File: config.mk
export PLATFORM = ihp-sg13g2
export DESIGN_NAME = pipe_control_unit
export DESIGN_NICKNAME = d
export VERILOG_FILES = /design/src/rtl/pipe_control_unit.sv
export SDC_FILE = /design/constraint.sdc
export NUM_CORES = 1
export LEC_CHECK = 0
export ABC_AREA = 1
export BUFFER_PORTS_ARGS = -buffer_cell sg13g2_buf_2
export CORE_MARGIN = 25
export CORE_UTILIZATION = 40
export CTS_CLUSTER_SIZE = 7
export DETAILED_ROUTE_END_ITERATION = 10
export SKIP_CTS_REPAIR_TIMING = 1
export SYNTH_ARGS = -nofsm -noshare
export SYNTH_HDL_FRONTEND = slang
export SYNTH_SLANG_ARGS = --single-unit
File: constraint.sdc
create_clock -name clk -period 2.4 [get_ports clk]
set_input_delay 0.48 -clock clk [delete_from_list [all_inputs] [get_ports clk]]
set_output_delay 0.48 -clock clk [all_outputs]
set_load 0.02 [all_outputs]
File: src/rtl/pipe_control_unit.sv
// ---------------------------------------------------------------------------
// pipe_control_unit
//
// Decode stage control for an RV32I(+M) pipeline. Decodes one instruction per
// accepted handshake into a registered control bundle for the EX stage,
// detects load-use hazards against the bundle currently held, and blocks
// issue for MD_LAT cycles after a multi-cycle M-extension operation.
//
// Parameters
//   EN_M        1: decode RV32M (md_op) and block issue after it; 0: M-ops illegal
//   MD_LAT      1..32, cycles issue is blocked after an accepted M-op
//   ALU_CTRL_W  width of alu_control (>= 4)
//
// Ports
//   clk, rst                 clock, synchronous active-high reset
//   in_valid / in_ready      decode input handshake
//   opcode, fun3, fun7       instruction fields [6:0], [14:12], [31:25]
//   rs1, rs2, rd             register addresses
//   flush                    drop the held bundle and any pending issue block
//   out_valid / out_ready    registered bundle handshake towards EX
//   reg_write .. illegal     registered single-bit controls
//   imm_sel                  0=I 1=S 2=B 3=U 4=J
//   alu_control              0 ADD 1 SUB 2 SLL 3 SLT 4 SLTU 5 XOR 6 SRL 7 SRA
//                            8 OR 9 AND 10 PASS_B
//   rd_out                   registered destination register
// ---------------------------------------------------------------------------
module pipe_control_unit #(
    parameter int EN_M       = 0,
    parameter int MD_LAT     = 4,
    parameter int ALU_CTRL_W = 4
) (
    input  logic                  clk,
    input  logic                  rst,
    input  logic                  in_valid,
    output logic                  in_ready,
    input  logic [6:0]            opcode,
    input  logic [2:0]            fun3,
    input  logic [6:0]            fun7,
    input  logic [4:0]            rs1,
    input  logic [4:0]            rs2,
    input  logic [4:0]            rd,
    input  logic                  flush,
    output logic                  out_valid,
    input  logic                  out_ready,
    output logic                  reg_write,
    output logic                  operand_a,
    output logic                  operand_b,
    output logic                  mem_to_reg,
    output logic                  load,
    output logic                  store,
    output logic                  branch,
    output logic                  jal,
    output logic                  jalr,
    output logic                  mem_en,
    output logic                  md_op,
    output logic                  illegal,
    output logic [2:0]            imm_sel,
    output logic [ALU_CTRL_W-1:0] alu_control,
    output logic [4:0]            rd_out
);

    localparam logic [6:0] OP_R      = 7'b0110011;
    localparam logic [6:0] OP_I      = 7'b0010011;
    localparam logic [6:0] OP_LOAD   = 7'b0000011;
    localparam logic [6:0] OP_STORE  = 7'b0100011;
    localparam logic [6:0] OP_BRANCH = 7'b1100011;
    localparam logic [6:0] OP_JAL    = 7'b1101111;
    localparam logic [6:0] OP_JALR   = 7'b1100111;
    localparam logic [6:0] OP_LUI    = 7'b0110111;
    localparam logic [6:0] OP_AUIPC  = 7'b0010111;

    localparam logic [2:0] IMM_I = 3'd0;
    localparam logic [2:0] IMM_S = 3'd1;
    localparam logic [2:0] IMM_B = 3'd2;
    localparam logic [2:0] IMM_U = 3'd3;
    localparam logic [2:0] IMM_J = 3'd4;

    localparam logic [ALU_CTRL_W-1:0] ALU_ADD    = ALU_CTRL_W'(0);
    localparam logic [ALU_CTRL_W-1:0] ALU_SUB    = ALU_CTRL_W'(1);
    localparam logic [ALU_CTRL_W-1:0] ALU_SLL    = ALU_CTRL_W'(2);
    localparam logic [ALU_CTRL_W-1:0] ALU_SLT    = ALU_CTRL_W'(3);
    localparam logic [ALU_CTRL_W-1:0] ALU_SLTU   = ALU_CTRL_W'(4);
    localparam logic [ALU_CTRL_W-1:0] ALU_XOR    = ALU_CTRL_W'(5);
    localparam logic [ALU_CTRL_W-1:0] ALU_SRL    = ALU_CTRL_W'(6);
    localparam logic [ALU_CTRL_W-1:0] ALU_SRA    = ALU_CTRL_W'(7);
    localparam logic [ALU_CTRL_W-1:0] ALU_OR     = ALU_CTRL_W'(8);
    localparam logic [ALU_CTRL_W-1:0] ALU_AND    = ALU_CTRL_W'(9);
    localparam logic [ALU_CTRL_W-1:0] ALU_PASS_B = ALU_CTRL_W'(10);

    localparam logic [4:0] MD_LOAD = 5'(MD_LAT - 1);

    typedef enum logic {
        RUN     = 1'b0,
        MD_WAIT = 1'b1
    } state_t;

    typedef struct packed {
        logic                  reg_write;
        logic                  operand_a;
        logic                  operand_b;
        logic                  mem_to_reg;
        logic                  load;
        logic                  store;
        logic                  branch;
        logic                  jal;
        logic                  jalr;
        logic                  mem_en;
        logic                  md_op;
        logic                  illegal;
        logic [2:0]            imm_sel;
        logic [ALU_CTRL_W-1:0] alu_control;
    } ctrl_t;

    // alt selects SUB (fun3=000) or SRA (fun3=101); ignored for other fun3.
    function automatic logic [ALU_CTRL_W-1:0] alu_of(input logic [2:0] f3,
                                                     input logic       alt);
        logic [ALU_CTRL_W-1:0] op;
        case (f3)
            3'b000:  op = alt ? ALU_SUB : ALU_ADD;
            3'b001:  op = ALU_SLL;
            3'b010:  op = ALU_SLT;
            3'b011:  op = ALU_SLTU;
            3'b100:  op = ALU_XOR;
            3'b101:  op = alt ? ALU_SRA : ALU_SRL;
            3'b110:  op = ALU_OR;
            default: op = ALU_AND;
        endcase
        return op;
    endfunction

    state_t     state_reg, state_next;
    logic [4:0] cnt_reg, cnt_next;
    logic       out_valid_reg;
    ctrl_t      ctrl_reg;
    logic [4:0] rd_reg;

    ctrl_t      dec_next;
    logic       uses_rs1, uses_rs2, is_mop;
    logic       advance, load_use, accept;

    // ------------------------------------------------------------------
    // Combinational decode of the presented instruction
    // ------------------------------------------------------------------
    always_comb begin
        dec_next = '0;
        uses_rs1 = 1'b0;
        uses_rs2 = 1'b0;
        is_mop   = 1'b0;
        case (opcode)
            OP_R: begin
                uses_rs1 = 1'b1;
                uses_rs2 = 1'b1;
                if (fun7 == 7'b0000001) begin
                    if (EN_M != 0) begin
                        dec_next.reg_write = 1'b1;
                        dec_next.md_op     = 1'b1;
                        is_mop             = 1'b1;
                    end else begin
                        dec_next.illegal = 1'b1;
                    end
                end else begin
                    dec_next.reg_write   = 1'b1;
                    dec_next.alu_control = alu_of(fun3, fun7[5]);
                end
            end
            OP_I: begin
                uses_rs1             = 1'b1;
                dec_next.reg_write   = 1'b1;
                dec_next.operand_b   = 1'b1;
                dec_next.imm_sel     = IMM_I;
                // Only the shift-right immediate uses fun7[5]; ADDI never subtracts.
                dec_next.alu_control = alu_of(fun3, fun7[5] && (fun3 == 3'b101));
            end
            OP_LOAD: begin
                uses_rs1           = 1'b1;
                dec_next.reg_write = 1'b1;
                dec_next.operand_b = 1'b1;
                dec_next.load      = 1'b1;
                dec_next.imm_sel   = IMM_I;
            end
            OP_STORE: begin
                uses_rs1           = 1'b1;
                uses_rs2           = 1'b1;
                dec_next.operand_b = 1'b1;
                dec_next.store     = 1'b1;
                dec_next.imm_sel   = IMM_S;
            end
            OP_BRANCH: begin
                uses_rs1         = 1'b1;
                uses_rs2         = 1'b1;
                dec_next.branch  = 1'b1;
                dec_next.imm_sel = IMM_B;
                // Equality compares subtract; ordered compares use set-less-than.
                case (fun3[2:1])
                    2'b10:   dec_next.alu_control = ALU_SLT;
                    2'b11:   dec_next.alu_control = ALU_SLTU;
                    default: dec_next.alu_control = ALU_SUB;
                endcase
            end
            OP_JAL: begin
                dec_next.reg_write = 1'b1;
                dec_next.jal       = 1'b1;
                dec_next.operand_a = 1'b1;
                dec_next.operand_b = 1'b1;
                dec_next.imm_sel   = IMM_J;
            end
            OP_JALR: begin
                uses_rs1           = 1'b1;
                dec_next.reg_write = 1'b1;
                dec_next.jalr      = 1'b1;
                dec_next.operand_b = 1'b1;
                dec_next.imm_sel   = IMM_I;
            end
            OP_LUI: begin
                dec_next.reg_write   = 1'b1;
                dec_next.operand_b   = 1'b1;
                dec_next.imm_sel     = IMM_U;
                dec_next.alu_control = ALU_PASS_B;
            end
            OP_AUIPC: begin
                dec_next.reg_write = 1'b1;
                dec_next.operand_a = 1'b1;
                dec_next.operand_b = 1'b1;
                dec_next.imm_sel   = IMM_U;
            end
            default: begin
                dec_next.illegal = 1'b1;
            end
        endcase
        dec_next.mem_en     = dec_next.load | dec_next.store;
        dec_next.mem_to_reg = dec_next.load;
    end

    // ------------------------------------------------------------------
    // Load-use hazard: the held bundle is a load whose destination is read
    // by the presented instruction. x0 never creates a dependency.
    // ------------------------------------------------------------------
    logic [4:0] src_addr [2];
    logic [1:0] src_used;
    logic [1:0] src_hit;

    assign src_addr[0] = rs1;
    assign src_addr[1] = rs2;
    assign src_used    = {uses_rs2, uses_rs1};

    generate
        for (genvar gi = 0; gi < 2; gi++) begin : g_src
            assign src_hit[gi] = src_used[gi] && (src_addr[gi] == rd_reg);
        end
    endgenerate

    assign load_use = out_valid_reg && ctrl_reg.load && (rd_reg != 5'd0) && (|src_hit);
    assign advance  = !out_valid_reg || out_ready;
    assign in_ready = !rst && advance && (state_reg == RUN) && !load_use && !flush;
    assign accept   = in_valid && in_ready;

    // ------------------------------------------------------------------
    // Output register. Holds while EX stalls; a non-accepting advance
    // leaves the fields alone and just drops out_valid (bubble).
    // ------------------------------------------------------------------
    always_ff @(posedge clk) begin
        if (rst) begin
            out_valid_reg <= 1'b0;
            ctrl_reg      <= '0;
            rd_reg        <= 5'd0;
        end else if (flush) begin
            out_valid_reg <= 1'b0;
        end else if (advance) begin
            out_valid_reg <= accept;
            if (accept) begin
                ctrl_reg <= dec_next;
                rd_reg   <= rd;
            end
        end
    end

    // ------------------------------------------------------------------
    // Issue-block FSM. Entering MD_WAIT with MD_LAT-1 and leaving the cycle
    // after the count hits 0 blocks issue for exactly MD_LAT cycles.
    // ------------------------------------------------------------------
    always_ff @(posedge clk) begin
        if (rst) begin
            state_reg <= RUN;
            cnt_reg   <= 5'd0;
        end else begin
            state_reg <= state_next;
            cnt_reg   <= cnt_next;
        end
    end

    always_comb begin
        state_next = state_reg;
        cnt_next   = cnt_reg;
        if (flush) begin
            state_next = RUN;
            cnt_next   = 5'd0;
        end else begin
            case (state_reg)
                RUN: begin
                    if (accept && is_mop) begin
                        state_next = MD_WAIT;
                        cnt_next   = MD_LOAD;
                    end
                end
                MD_WAIT: begin
                    if (cnt_reg == 5'd0) begin
                        state_next = RUN;
                    end else begin
                        cnt_next = cnt_reg - 5'd1;
                    end
                end
                default: begin
                    state_next = RUN;
                    cnt_next   = 5'd0;
                end
            endcase
        end
    end

    assign out_valid   = out_valid_reg;
    assign reg_write   = ctrl_reg.reg_write;
    assign operand_a   = ctrl_reg.operand_a;
    assign operand_b   = ctrl_reg.operand_b;
    assign mem_to_reg  = ctrl_reg.mem_to_reg;
    assign load        = ctrl_reg.load;
    assign store       = ctrl_reg.store;
    assign branch      = ctrl_reg.branch;
    assign jal         = ctrl_reg.jal;
    assign jalr        = ctrl_reg.jalr;
    assign mem_en      = ctrl_reg.mem_en;
    assign md_op       = ctrl_reg.md_op;
    assign illegal     = ctrl_reg.illegal;
    assign imm_sel     = ctrl_reg.imm_sel;
    assign alu_control = ctrl_reg.alu_control;
    assign rd_out      = rd_reg;

endmodule

==> implementation parameters <==
Parameter                              Value

Die
  Effective utilization at floorplan ... 41.6%
  IO Pins ... 63
  Die Span X ... 144 µm
  Core ar. ... 8400 µm²
  Die height ... 144 µm
  Die Outline Area ... 20,600 µm²
  Well Taps ... 0
  Core Rows ... 24

STA
  Actual transition at the worst max-transition pin ... 283 ps
  Number of failing setup endpoints in the final timing report ... 0
  Upper clock frequency limit ... 0.574 GHz
  Setup TNS after final layout ... 0 ps
  Part of the cycle the worst path needs ... 72.5%
  Worst slew margin relative to its limit ... 88.7%
  Final count of hold timing violations ... 0
  Worst Clk Skew ... 1.61 ps
  Total count of max-transition violations in the final report ... 0
  Number of max-fanout violations in the final report ... 0
  Post-layout min period ... 1740 ps
  Unrepaired setup endpoints after global routing ... false

Worst setup path
  Capturing instance or port of the critical path ... in_ready
  Crit path launch ... opcode[6]
  Data arrival time of the critical path ... 1260 ps
  Req. time, crit path ... 1920 ps
  R2R setup slack ... 1010 ps
  Cell depth of the worst flop-to-flop path ... 10
  Reg2Reg Launch Point ... rd_out[2]
  R2R Path End ... rd_out[1]
  Setup crit start kind ... input pin
  Critical path endpoint category ... primary output
  Largest fanout on the critical path ... 4
  Classification of the worst setup path ... input pin to primary output

Synthesis
  Post-synthesis average cell area ... 12.7 µm²
  Post-synth top area cell ... dfrbpq_1
  Area share of the largest cell type after synthesis ... 39.2%
  Cell types occupying the most area after synthesis ... dfrbpq_1 39%, nand2_1 12%, nor2_1 6.2%
  Post-synthesis instance total ... 275
  Number of unique standard cell types used by synthesis ... 27
  Synthesized flop and latch total ... 28
  Synthesis Warnings ... 1
  Cell Area, Synth ... 3500 µm²
  Proportion of synthesized chip area in sequential cells ... 39.2%

Global routing
  Global-route wire length before repair ... 11,200 µm
  Grt ovf ... 0
  Number of global-route vias before repair ... 1,855
  GRT Util Overall ... 4.94%
  Number of antenna violations at the first check in global routing ... 0
  Largest net degree at the start of global routing ... 9

Layout
  Filler instances ... 536
  Area taken by flip-flops and latches ... 1370 µm²
  Most common cell after layout, fill and taps aside ... buf_2
  Area taken by multi-input logic gates ... 1740 µm²
  Final-stage net count ... 408
  Leading cell types in the layout, fill and taps excluded ... 61 x buf_2, 58 x nand2_1, 39 x inv_1, 30 x nor2_1
  Share of post-route cells with drive strength above 1 ... 23.6%
  Diodes inserted ... 0
  Layout Area Growth over Synthesis ... 22.6%
  Non-filler cells, final ... 369

Min path
  Type of the tightest min-delay check ... flop to flop
  Hold path startpoint ... cnt_reg[4]

Place
  Cell total after placement ... 364
  Routability congestion estimate from global placement ... 0.526
  Port buffer count ... 61
  Total half-perimeter wirelength after legalization and detailed placement ... 6360 µm

Clocking
  Worst-case clock buffer depth ... 2
  Clk slew on worst S/H paths ... 50 ps
  Worst skew pair latency ... 190 ps
  Clock buffers created by TritonCTS ... 5
  Clock root buffer ... buf_4
  H-tree levels ... 2
  TritonCTS clock tree ... done
  Sinks on the clock net ... 28

Pwr
  Reported leakage power ... 266 nW
  Power per cell area ... 226 nW/µm²
  Maximum ir drop on the vdd rail ... 2.67 mV

Route
  Drt initial violations ... 79
  Metal4 layer wire length in the routed design ... 65 µm
  Final antenna-violating net count ... 0
  Wire length per cell ... 20.0 µm
  Metal2 wire length ... 3960 µm
  Detailed-route DRC error count ... 0
  Vias after detailed routing ... 1,787
  Overall routed net length ... 7380 µm
  Drt pass-1 iters ... 4
  Metal3 WL ... 3360 µm
  Via density per instance ... 4.84

Outcome
  Status ... finished, final reports clean

Flow run
  Max capacitance violation total ... 0
metal layers:
| metal | up-vias | share of wire, % | track usage, % |
|---|---|---|---|
| Metal4 | 0 | 0.88 | 0 |
| Metal2 | 731 | 54 | 12.5 |
| Metal3 | 8 | 45 | 7.80 |
| Metal5 | - | 0 | 0 |
| Metal1 | 1048 | - | - |
critical path, cell delays in order:
cell and delay [ps]:
buf_2 70, inv_1 80, nand3_1 110, a21oi_1 110, nand3_1 130, nand2_2 70
a21oi_2 80, buf_2 130
per-stage QoR:
| step | worst slack (ps) | hold slack (ps) | power, mW | area [µm²] | utilization (%) |
|---|---|---|---|---|---|
| 2_1_floorplan | 786 | 252 | 0.752 | 3690 | - |
| 3_3_place_gp | 684 | 265 | 0.802 | 4210 | 50.2 |
| 3_5_place_dp | 656 | 266 | 0.804 | 4210 | 50.2 |
| 4_1_cts | 654 | 282 | 0.977 | 4290 | 51.0 |
| 5_1_grt | 556 | 303 | 1.01 | 4290 | 51.0 |
| 6_report | 659 | 278 | 0.968 | 4290 | 51.0 |
where the power goes:
| group | internal, mW | total [mW] | switching (mW) |
|---|---|---|---|
| clock network | 0.0772 | 0.174 | 0.0961 |
| registers | 0.650 | 0.658 | 0.00810 |
| logic | 0.0584 | 0.137 | 0.0784 |
synth_stat cells (all sizes together):
cell type,number
buf,13
a21oi,27
nor2,33
a22oi,2
nand2,62
nand2b,3
dfrbpq,28
nor4,1
and3,1
nor2b,11
tiehi,1
xnor2,8
tielo,1
o21ai,3
nand3,13
and2,1
inv,42
nand4,17
xor2,4
nor3,4
cell families (layout without fill, tap and decap cells):
logic type,Yosys count,in the layout,synth area share [%]
AO/OA/AOI/OAI,32,32,9.96
AND/OR/NAND/NOR,146,146,34.9
other,2,29,0.415
XOR/XNOR,12,12,4.98
flip-flops,28,28,39.2
buffers and inverters,55,122,10.5
area by class of cell:
class	instances	share of cell area [%]
Clock buffer	5	1.69
Multi-Input combinational cell	190	40.7
Tie cell	29	4.91
Sequential cell	28	32.0
Timing Repair Buffer	75	15.3
Inverter	42	5.46
worst min-delay path by stage:
stage	to	slack, ps	depth (start not counted)
final	cnt_reg[4]	280	2
after global routing	cnt_reg[4]	300	2
after CTS	cnt_reg[4]	280	2
after detailed placement	cnt_reg[4]	270	2
after global placement	cnt_reg[4]	270	2
after floorplan	cnt_reg[4]	250	2
Power figures use the tool's default switching activity.
